### src/rtl/bus_mux_arbiter.sv
// Round-robin arbiter for a shared 4:1 data mux, with a one-entry registered output stage.
// Latency: req in cycle 0 -> grant/sel in cycle 1 -> out_valid from cycle 2; 1 beat/clk within a grant.
// Backpressure: out_valid && !out_ready stalls the grant (no ack, count frozen); each grant capped at BURST_MAX beats.
module bus_mux_arbiter #(
    parameter int WIDTH     = 32,
    parameter int BURST_MAX = 4
) (
    input  logic             clk,
    input  logic             rst_n,
    input  logic [3:0]       req,
    input  logic [WIDTH-1:0] d1,
    input  logic [WIDTH-1:0] d2,
    input  logic [WIDTH-1:0] d3,
    input  logic [WIDTH-1:0] d4,
    input  logic             out_ready,
    output logic [1:0]       sel,
    output logic [3:0]       grant,
    output logic [3:0]       req_ack,
    output logic             out_valid,
    output logic [WIDTH-1:0] out_data
);

    typedef enum logic {
        IDLE  = 1'b0,
        GRANT = 1'b1
    } state_t;

    state_t           state_q;
    logic [1:0]       ptr_q;
    logic [1:0]       sel_q;
    logic [3:0]       cnt_q;
    logic [3:0]       grant_q;
    logic             out_valid_q;
    logic [WIDTH-1:0] out_data_q;

    logic [WIDTH-1:0] src_dat;
    logic             free;
    logic             take;
    logic             last_beat;
    logic             rel;
    logic             pick_vld;
    logic [1:0]       pick_sel_d;
    logic [1:0]       scan_idx;

    always_comb begin
        unique case (sel_q)
            2'b00:   src_dat = d1;
            2'b01:   src_dat = d2;
            2'b10:   src_dat = d3;
            default: src_dat = d4;
        endcase
    end

    // The output slot is free if empty or being drained this same edge.
    assign free      = !out_valid_q || out_ready;
    assign take      = (state_q == GRANT) && req[sel_q] && free;
    assign last_beat = (cnt_q == 4'(BURST_MAX - 1));
    assign rel       = (state_q == GRANT) && (!req[sel_q] || (take && last_beat));

    // Scan from ptr upward; iterating downward leaves the closest requester as the winner.
    always_comb begin
        pick_vld   = 1'b0;
        pick_sel_d = ptr_q;
        scan_idx   = ptr_q;
        for (int k = 3; k >= 0; k--) begin
            scan_idx = ptr_q + 2'(k);
            if (req[scan_idx]) begin
                pick_vld   = 1'b1;
                pick_sel_d = scan_idx;
            end
        end
    end

    always_ff @(posedge clk or negedge rst_n) begin
        if (!rst_n) begin
            state_q     <= IDLE;
            ptr_q       <= 2'd0;
            sel_q       <= 2'd0;
            cnt_q       <= 4'd0;
            grant_q     <= 4'd0;
            out_valid_q <= 1'b0;
            out_data_q  <= '0;
        end else begin
            unique case (state_q)
                IDLE: begin
                    if (out_ready) begin
                        out_valid_q <= 1'b0;
                    end
                    if (pick_vld) begin
                        sel_q   <= pick_sel_d;
                        grant_q <= 4'b0001 << pick_sel_d;
                        cnt_q   <= 4'd0;
                        state_q <= GRANT;
                    end
                end
                GRANT: begin
                    if (take) begin
                        out_data_q  <= src_dat;
                        out_valid_q <= 1'b1;
                        cnt_q       <= cnt_q + 4'd1;
                    end else if (out_ready) begin
                        out_valid_q <= 1'b0;
                    end
                    if (rel) begin
                        grant_q <= 4'd0;
                        ptr_q   <= sel_q + 2'd1;
                        state_q <= IDLE;
                    end
                end
            endcase
        end
    end

    assign sel       = sel_q;
    assign grant     = grant_q;
    assign req_ack   = take ? grant_q : 4'b0000;
    assign out_valid = out_valid_q;
    assign out_data  = out_data_q;

endmodule

### config.mk
export PLATFORM = asap7
export DESIGN_NAME = bus_mux_arbiter
export DESIGN_NICKNAME = d
export VERILOG_FILES = /design/src/rtl/bus_mux_arbiter.sv
export SDC_FILE = /design/constraint.sdc
export NUM_CORES = 1
export LEC_CHECK = 0
export ABC_AREA = 1
export ABC_CLOCK_PERIOD_IN_PS = 330
export BUFFER_PORTS_ARGS = -buffer_cell BUFx4_ASAP7_75t_R
export CORE_MARGIN = 1.2
export CORE_UTILIZATION = 45
export CORNER = TC
export CTS_CLUSTER_DIAMETER = 10
export DETAILED_ROUTE_END_ITERATION = 10
export PLACE_DENSITY = 0.78
export SYNTH_ARGS = -nofsm -noshare
export SYNTH_HDL_FRONTEND = slang
export SYNTH_SLANG_ARGS = --single-unit
export TNS_END_PERCENT = 100
### constraint.sdc
# times in ps, capacitances in fF
create_clock -name clk -period 330 [get_ports clk]
set_input_delay 16.5 -clock clk [delete_from_list [all_inputs] [get_ports clk]]
set_output_delay 16.5 -clock clk [all_outputs]
set_load 3 [all_outputs]
==> results of run 1 <==
## path summary, 6_finish.rpt
path / slack, ps / startpoint / endpoint
setup / recovery: 13 / ptr_q[0] / cnt_q[3]
hold / removal: 5 / out_ready / out_valid
setup reg to reg: 13 / ptr_q[0] / cnt_q[3]
hold reg to reg: 65 / ptr_q[1] / ptr_q[1]
max in group asynchronous: 254 / rst_n / grant[1]
min in group asynchronous: 24 / rst_n / out_data[13]
## logic make-up (layout without fill, tap and decap cells)
group,Yosys count,count (layout)
xor+xnor,2,2
flops,46,46
other cells,1,46
buf+inv,149,330
compound gates,140,140
simple gates,132,132
## cells in the mapped netlist, drive strengths merged, types with 2 or more instances
library cell  number
BUF               25
AO21              33
OA21              32
AOI21             14
DFFASRHQN         46
AOI22              8
AND2               7
NOR2              69
OR3                8
AOI221            18
NAND2             39
NOR3               2
OA211             14
OAI21             19
AND3               6
INV              124
## cells in the final DEF (no fill, tap or decap), types with 2 or more instances in the layout
master,n
AO21x1,33
BUFx4,182
INVx1,121
DFFASRHQNx1,46
OR3x1,8
NOR2x2,3
AOI21x1,14
BUFx6f,5
NOR2x1,66
OA21x2,32
INVx3,2
BUFx2,3
AOI221x1,18
NOR3x1,2
OA211x2,14
AND2x4,2
TIEHIx1,46
NAND2x1,38
BUFx3,14
AOI22x1,8
OAI21x1,19
AND2x2,5
AND3x1,6
## area by class of cell
type / count / area share
sequential: 46 / 0.225
multi-input combinational: 274 / 0.377
timing repair buffer: 199 / 0.261
tap: 80 / 0.0301
clock inverter: 1 / 0.000939
tie: 46 / 0.0259
inverter: 124 / 0.0712
clock buffer: 6 / 0.00883
## power groups by stage
stage                     Combinational [uW]  Sequential, uW  Clock [uW]
final                                   1080             293        90.2
after global routing                    1140             297        96.8
after CTS                               1080             294        92.2
after detailed placement                1080             299           0
after global placement                  1060             297           0
after floorplan                          866             289           0
## worst max-delay path: cells and delay by family, from the launching register on
family | cells | cell delay [ps]
AND/OR/NAND/NOR | 4 | 69
flip-flops | 1 | 86
buffers and inverters | 2 | 78
AO/OA/AOI/OAI | 3 | 63
## repair_timing
item | in CTS | in global routing
setup buffers | 0 | 3
gates resized for setup | 0 | 0
hold endpoints to repair | 47 | 0
setup endpoints to repair | 0 | 8
hold buffers | 3 | 0
## registers in the layout (all words and copies together) (netlist names)
name,flops
grant,4
cnt_q,4
sel,2
out_data,32
ptr_q,2
out_valid,1
state_q,1
## metrics by stage
step / power (uW) / utilization / area (sq um) / setup slack (ps)
after detailed placement: 1370 / 0.645 / 76.4 / 9.86
final: 1470 / 0.655 / 77.6 / 13.4
after global routing: 1530 / 0.655 / 77.6 / 1.10
after floorplan: 1160 / - / 56.9 / 37.7
after global placement: 1360 / 0.645 / 76.4 / 18.9
after CTS: 1470 / 0.653 / 77.3 / 7.83
## per-layer routing
layer | wire length, microns | global-route usage | up-vias
M7 | 0 | 0 | -
M6 | 0 | 0 | 0
M5 | 126 | 0.0450 | 0
M4 | 145 | 0.0251 | 108
M3 | 646 | 0.185 | 326
M2 | 537 | 0.230 | 2511
M1 | - | - | 1881
==> impl_metrics.toml, run 1 <==
[cts]
cts_root_buf = "BUFx4"
cts_buffer_depth = 2
cts_sinks = 46
clkTransAtPathRegs_ps = 25
htree_levels = 2
cts_tree = "built"
clk_latency_ps = 58
cts-buffers-inserted = 5

[final_layout]
regArea_sq_um = 17.4
layout-drive-gt1-share = 0.386
multi_input_area_sq_um = 29.3
layoutNonFillerInstCount = 776
layout.nets = 831
antennaDiodeCount = 0
fill_cells = 697
areaGrowthSynthToFinish_pct = 41.3

[floorplanning]
chipHeight_microns = 13.4
start_util = 0.464
core_sq_um = 118
die_w_microns = 13.4
dieArea_sq_um = 181
num_rows = 40
pin_count = 178

[critical_path]
crit_fanout = 8
required_ps = 371
start_kind = "register"
r2r_cells = 9
end_kind = "register"
timing_worst_setup_path_type = "reg -> reg"
cpMaxStageDelayCell = "DFFASRHQNx1"
cp_cell_sequence = "BUFx3 -> AND2x4 -> NOR2x2 -> NAND2x1 -> NOR2x1 -> AOI21x1 -> BUFx3 -> AOI21x1 -> OA21x2"
critPathMaxStageDelay_ps = 86
critPathArrivalTime_ps = 358

[synth]
yosysUniqueCellTypes = 31
synth_xor_area_frac = 0.00584
syn_inst = 470
synth_async_sr_flop_share = 1.00
synth_top_area_share = 0.318
seq_area_frac_synth = 0.318
synthSimpleGateAreaFrac = 0.221
synth_area_leaders = "DFFASRHQNx1 (32%), NOR2x1 (11%), INVx1 (9.6%), AOI221x1 (6.7%), NAND2x1 (6.1%)"
synthAdderAreaFrac = 0
synth_comb_area_leader = "compound AO/OA/AOI/OAI gates"
synth_compound_area_frac = 0.307
ys_warn_count = 1
synth_top_area_cell = "DFFASRHQNx1"
synth-main-ff-cell = "DFFASRHQNx1"
synth_seq_cells = 46
postSynthAreaPerCell_sq_um = 0.117
syn_area_sq_um = 54.9

[drt]
antenna_left = 0
dr.pass1.iters = 4
vias_per_cell = 6.22
drt_iter0_drc = 93
drt-total-wl_microns = 1460
avgRoutedWirePerCell_microns = 1.88
drc = 0
vias = 4826

[hold_path]
hold_path_class = "in -> reg"
hold_depth = 4

[pwr]
p_leak_uw = 0.0585
netSwitchingPower_uw = 681
vdd_ir_drop_max_mv = 10.5
swShare = 0.464
combPwrFrac = 0.738
power_frac_clock = 0.062
intPower_uw = 785
power_density_nw_per_um2 = 18900
sequentialPowerShare = 0.200

[run]
maxCapViolCount = 0

[timing]
rsz0062_at_grt = "no"
max_freq_ghz = 3.16
hold_violations = 0
setup_tns_ps = 0
period_share = 0.959
final_max_slew_viol_count = 0
whs_ps = 5.22
finClkSkew_ps = 3.32
post-route-min-period_ps = 317
finalSetupViolCount = 0
relSlewSlack = 0.328
tightest_slew_ps = 215

[global_route]
grt_first_pass_wirelength_microns = 2300
grt.total_usage = 0.0985
grt_max_degree = 55
grt_pass1_vias = 4534
grt-ovfl-total = 0

[place]
placed_cells = 763
port_buffers = 177
hpwl_microns = 1210
routabilityCongestion = 0.564

[status]
outcome = "finished, final reports clean"
No activity file was read; power rests on OpenSTA's default activity.
==> run 2, diff against run 1 <==
PLACE_DENSITY = 0.77   (was 0.78)
==> run 2 against run 1 <==
Effect of this change: via count down 0.25%; sequential cell count unchanged; clock skew up 0.27 ps; die area unchanged; register-to-register slack better by 4 ps.
==> impl_metrics.toml, run 2 (synthesis results as in run 1) <==
[drt]
vias = 4814
antenna_left = 0
drc = 0
drt-total-wl_microns = 1480
dr_wl_m4_microns = 152
drt-m2-wl_microns = 518
vias_per_cell = 6.24
drt_iter0_drc = 74
avgRoutedWirePerCell_microns = 1.92
dr_wl_m3_microns = 684
dr.pass1.iters = 4

[cts]
cts_buffer_depth = 2
clk_latency_ps = 57
clkTransAtPathRegs_ps = 25
cts_tree = "built"
cts_sinks = 46
cts-buffers-inserted = 5
cts_root_buf = "BUFx4"
htree_levels = 2

[global_route]
grt.total_usage = 0.0978
busiest_layer = "M2"
grt-ovfl-total = 0
use_m3 = 0.196
grt_pass1_vias = 4630
grt_first_pass_wirelength_microns = 2280
grt_max_degree = 55
grt_util_m2 = 0.214
gr-usage-m4 = 0.0255

[final_layout]
layoutNonFillerInstCount = 771
layout.nets = 826
final_common_cell = "BUFx4"
fin_util = 0.653
final_cell_mix = "BUFx4 (182), INVx1 (121), NOR2x1 (66), DFFASRHQNx1 (46), TIEHIx1 (46)"
layout-drive-gt1-share = 0.382
largest_reg_flops = 32
antennaDiodeCount = 0
areaGrowthSynthToFinish_pct = 40.8
design_area_sq_um = 77.3

[critical_path]
critPathMaxStageDelay_ps = 72
critPathArrivalTime_ps = 367
worstSetupEndpoint = "out_data[9]"
r2r_end = "out_data[9]"
end_kind = "register"
required_ps = 385
reg2reg_from = "sel[0]"
timing_worst_setup_path_type = "reg -> reg"
start_kind = "register"
crit_path_start = "sel[0]"
cpMaxStageDelayCell = "DFFASRHQNx1"
rrSetupSlack_ps = 18
cp_cell_sequence = "BUFx3 -> AND2x2 -> OAI21x1 -> AOI21x1 -> AND2x6 -> INVx8 -> NOR2x1 -> AO21x1"
r2r_cells = 8
crit_fanout = 54

[timing]
tightest_slew_ps = 209
final_max_slew_viol_count = 0
setup_ws_ps = 17.6
post-route-min-period_ps = 312
finalSetupViolCount = 0
max_freq_ghz = 3.20
hold_violations = 0
rsz0062_at_grt = "no"
finClkSkew_ps = 3.58
relSlewSlack = 0.346
period_share = 0.947

[place]
hpwl_microns = 1220
dpl_cell_area_sq_um = 76.1
placed_cells = 760
dp_slack_ps = -1.32
routabilityCongestion = 0.545
port_buffers = 177

[floorplanning]
core_sq_um = 118
num_rows = 40
die_w_microns = 13.4
chipHeight_microns = 13.4
start_util = 0.464
dieArea_sq_um = 181
pin_count = 178

[pwr]
swShare = 0.468
intPower_uw = 777
sequentialPowerShare = 0.198
power_frac_clock = 0.062
power_density_nw_per_um2 = 18900
combPwrFrac = 0.739
vdd_ir_drop_max_mv = 8.37
p_leak_uw = 0.0582
netSwitchingPower_uw = 683

[hold_path]
hold_path_class = "in -> reg"

[run]
maxCapViolCount = 0

[status]
outcome = "finished, final reports clean"
## run 2: metal layers
| metal | vias to the layer above | part of all wire |
|---|---|---|
| M1 | 1871 | - |
| M6 | 0 | 0 |
| M3 | 312 | 0.46 |
| M5 | 2 | 0.083 |
| M2 | 2507 | 0.35 |
| M7 | - | 0 |
| M4 | 122 | 0.10 |
## run 2: worst max-delay path: cells and delay by family, from the launching register on
kind                   cells  cell delay (ps)
AO/OA/AOI/OAI              3               64
buffers and inverters      2               61
flip-flops                 1               72
AND/OR/NAND/NOR            3               92
## run 2: worst min path at each step
| stage | to | cells past startpoint | slack, ps | start |
|---|---|---|---|---|
| floorplan | cnt_q[0] | 0 | -5 | rst_n |
| global placement | out_data[13] | 1 | 42 | rst_n |
| detailed placement | out_data[10] | 1 | 43 | rst_n |
| CTS | out_valid | 4 | 5 | out_ready |
| global route | out_valid | 4 | 4 | out_ready |
| finish | out_valid | 4 | 6 | out_ready |
## run 2: final cells by class
type	instances	area (sq um)
tie cells	46	2.01
clock buffers	6	0.685
flip-flops and latches	46	17.4
clock inverters	1	0.0729
inverters	124	5.57
repair buffers	194	19.9
well taps	80	2.33
fillers	671	41.1
multi-input cells	274	29.3
## run 2: timing repair
item | in CTS | in global routing
hold endpoints to repair | 47 | 0
endpoints found under the setup margin | 8 | 25
setup buffers | 0 | 1
resized for setup | 2 | 4
hold buffers | 3 | 0
pin swaps | 0 | 1
cloned | 0 | 0
## run 2: power groups by stage
stage	Clock (uW)	Combinational (uW)	Sequential, uW
finish	91.0	1080	290
global route	96.5	1130	294
detailed placement	0	1080	295
floorplan	0	866	289
global placement	0	1060	294
CTS	91.5	1080	290
## run 2: through the flow
step                      power [uW]  setup TNS (ps)  hold WS (ps)
after global routing            1520               0          4.11
after global placement          1360               0          42.5
after floorplan                 1160               0         -4.66
after CTS                       1460               0          5.48
after detailed placement        1370           -2.40          43.1
final                           1460               0          6.01
==> run 3, diff against run 2 <==
PLACE_DENSITY = 0.75   (was 0.77)
SETUP_SLACK_MARGIN = 50.0   (was unset)
==> run 3 against run 2 <==
Effect of this change: setup slack better by 12 ps; sequential share of layout area down 2.1 points; final cell count up 5.3%; sequential power up 1%; critical path depth up 1; utilization up 6.6 points; global-route usage up 0.38 points; register-to-register slack better by 12 ps; final area up 10%; first-iteration DRC count up 16%; non-clock buffer count up 33.
==> impl_metrics.toml, run 3 (synthesis results as in run 1) <==
[status]
outcome = "finished, final reports clean"

[cts]
cts_buffer_depth = 2
cts_root_buf = "BUFx4"
htree_levels = 2
cts_tree = "built"
clkTransAtPathRegs_ps = 26
cts_sinks = 46
clk_latency_ps = 58
cts-buffers-inserted = 5

[hold_path]
hold_path_class = "in -> reg"

[timing]
final_max_slew_viol_count = 0
period_share = 0.910
tightest_slew_ps = 217
setup_tns_ps = 0
finalSetupViolCount = 0
hold_violations = 0
max_freq_ghz = 3.33
rsz0062_at_grt = "yes"
finClkSkew_ps = 3.48
relSlewSlack = 0.322
setup_ws_ps = 29.7
post-route-min-period_ps = 300

[critical_path]
cpMaxStageDelayCell = "DFFASRHQNx1"
crit_fanout = 7
path_delay_family = "buffers and inverters"
cp_cell_sequence = "BUFx3 -> INVx3 -> BUFx6f -> BUFx6f -> BUFx12f -> OR3x1 -> OA211x2 -> NOR2x1 -> AO21x1"
end_kind = "register"
cp_num_buf_inv = 5
critPathMaxStageDelay_ps = 84
critPathArrivalTime_ps = 342
crit_top_cell = "BUFx6f"
timing_worst_setup_path_type = "reg -> reg"
start_kind = "register"
required_ps = 372

[pwr]
power_density_nw_per_um2 = 20200
p_leak_uw = 0.0709
vdd_ir_drop_max_mv = 10.2

[final_layout]
final_cell_mix = "BUFx4 (177), INVx1 (119), DFFASRHQNx1 (46), TIEHIx1 (46), NOR2x1 (44)"
fill_cells = 643
areaGrowthSynthToFinish_pct = 55.0
layout.nets = 866
antennaDiodeCount = 0
largest_reg_flops = 32
layout-drive-gt1-share = 0.459
final_common_cell = "BUFx4"

[run]
maxCapViolCount = 0

[global_route]
grt_pass1_vias = 4776
grt_max_degree = 47
grt_first_pass_wirelength_microns = 2350
grt-ovfl-total = 0
grt.total_usage = 0.102

[place]
dp_slack_ps = 2.42
hpwl_microns = 1210
port_buffers = 177
routabilityCongestion = 0.580

[floorplanning]
dieArea_sq_um = 181
pin_count = 178
start_util = 0.464
chipHeight_microns = 13.4
die_w_microns = 13.4
num_rows = 40
core_sq_um = 118

[drt]
drc = 0
vias = 5058
dr.pass1.iters = 3
drt-total-wl_microns = 1600
avgRoutedWirePerCell_microns = 1.97
vias_per_cell = 6.23
antenna_left = 0
drt_iter0_drc = 86
-- run 3: cell count changes in the layout (fill, tap and decap cells not counted), moves of 5 or more --
cell / change
BUFx12f: +6
NAND2x2: +7
NAND2x1: -7
BUFx3: +12
NOR2x2: +22
BUFx4: -5
BUFx6f: +16
NOR2x1: -22
-- run 3: worst min-delay path: stages --
cell and delay, ps:
BUFx2 14, BUFx4 22, NOR2x1 10, AO21x1 18
-- run 3: metrics by stage --
| stage | utilization | std cells | total power, uW | area (sq um) | hold WS, ps |
|---|---|---|---|---|---|
| global route | 0.719 | 812 | 1790 | 85.1 | 3.61 |
| floorplan | - | 515 | 1160 | 57.0 | -4.66 |
| finish | 0.719 | 812 | 1720 | 85.1 | 4.43 |
| CTS | 0.686 | 797 | 1580 | 81.2 | 3.38 |
| global placement | 0.646 | 765 | 1360 | 76.5 | 41.2 |
| detailed placement | 0.646 | 765 | 1370 | 76.5 | 41.0 |
-- run 3: what timing repair did --
action,CTS,global route
setup buffers,19,6
pin swaps,26,27
hold endpoints to repair,47,0
resized for setup,55,56
setup endpoints to repair,49,49
cloned,2,9
hold buffers,3,0
-- run 3: area by class of cell --
class,instances,area [sq um],share of cell area
clock buffer,6,0.685,0.00805
clock inverter,2,0.146,0.00171
inverter,124,5.67,0.0666
multi-input combinational,274,31.1,0.365
sequential,46,17.4,0.205
tap,80,2.33,0.0274
tie,46,2.01,0.0236
timing repair buffer,227,24.7,0.290
timing repair inverter,7,1.05,0.0123
-- run 3: final timing paths --
check | from | end | slack (ps) | cells past startpoint
hold / removal | out_ready | out_valid | 4 | 4
min in group asynchronous | rst_n | out_data[16] | 26 | 3
setup reg to reg | sel[0] | out_data[18] | 30 | 9
hold reg to reg | cnt_q[2] | cnt_q[2] | 65 | 1
setup / recovery | sel[0] | out_data[18] | 30 | 9
max in group asynchronous | rst_n | grant[3] | 256 | 3
-- run 3: report_power, final --
part           switching [uW]  total, uW  internal [uW]
Clock                    55.1       95.2           40.2
Sequential               35.4        294            258
Combinational             702       1330            631
-- run 3: routing by layer --
metal  wire length, microns  global-route usage
M7                        0                   0
M6                        0                   0
M5                      139              0.0509
M4                      183              0.0319
M3                      737               0.200
M2                      535               0.216
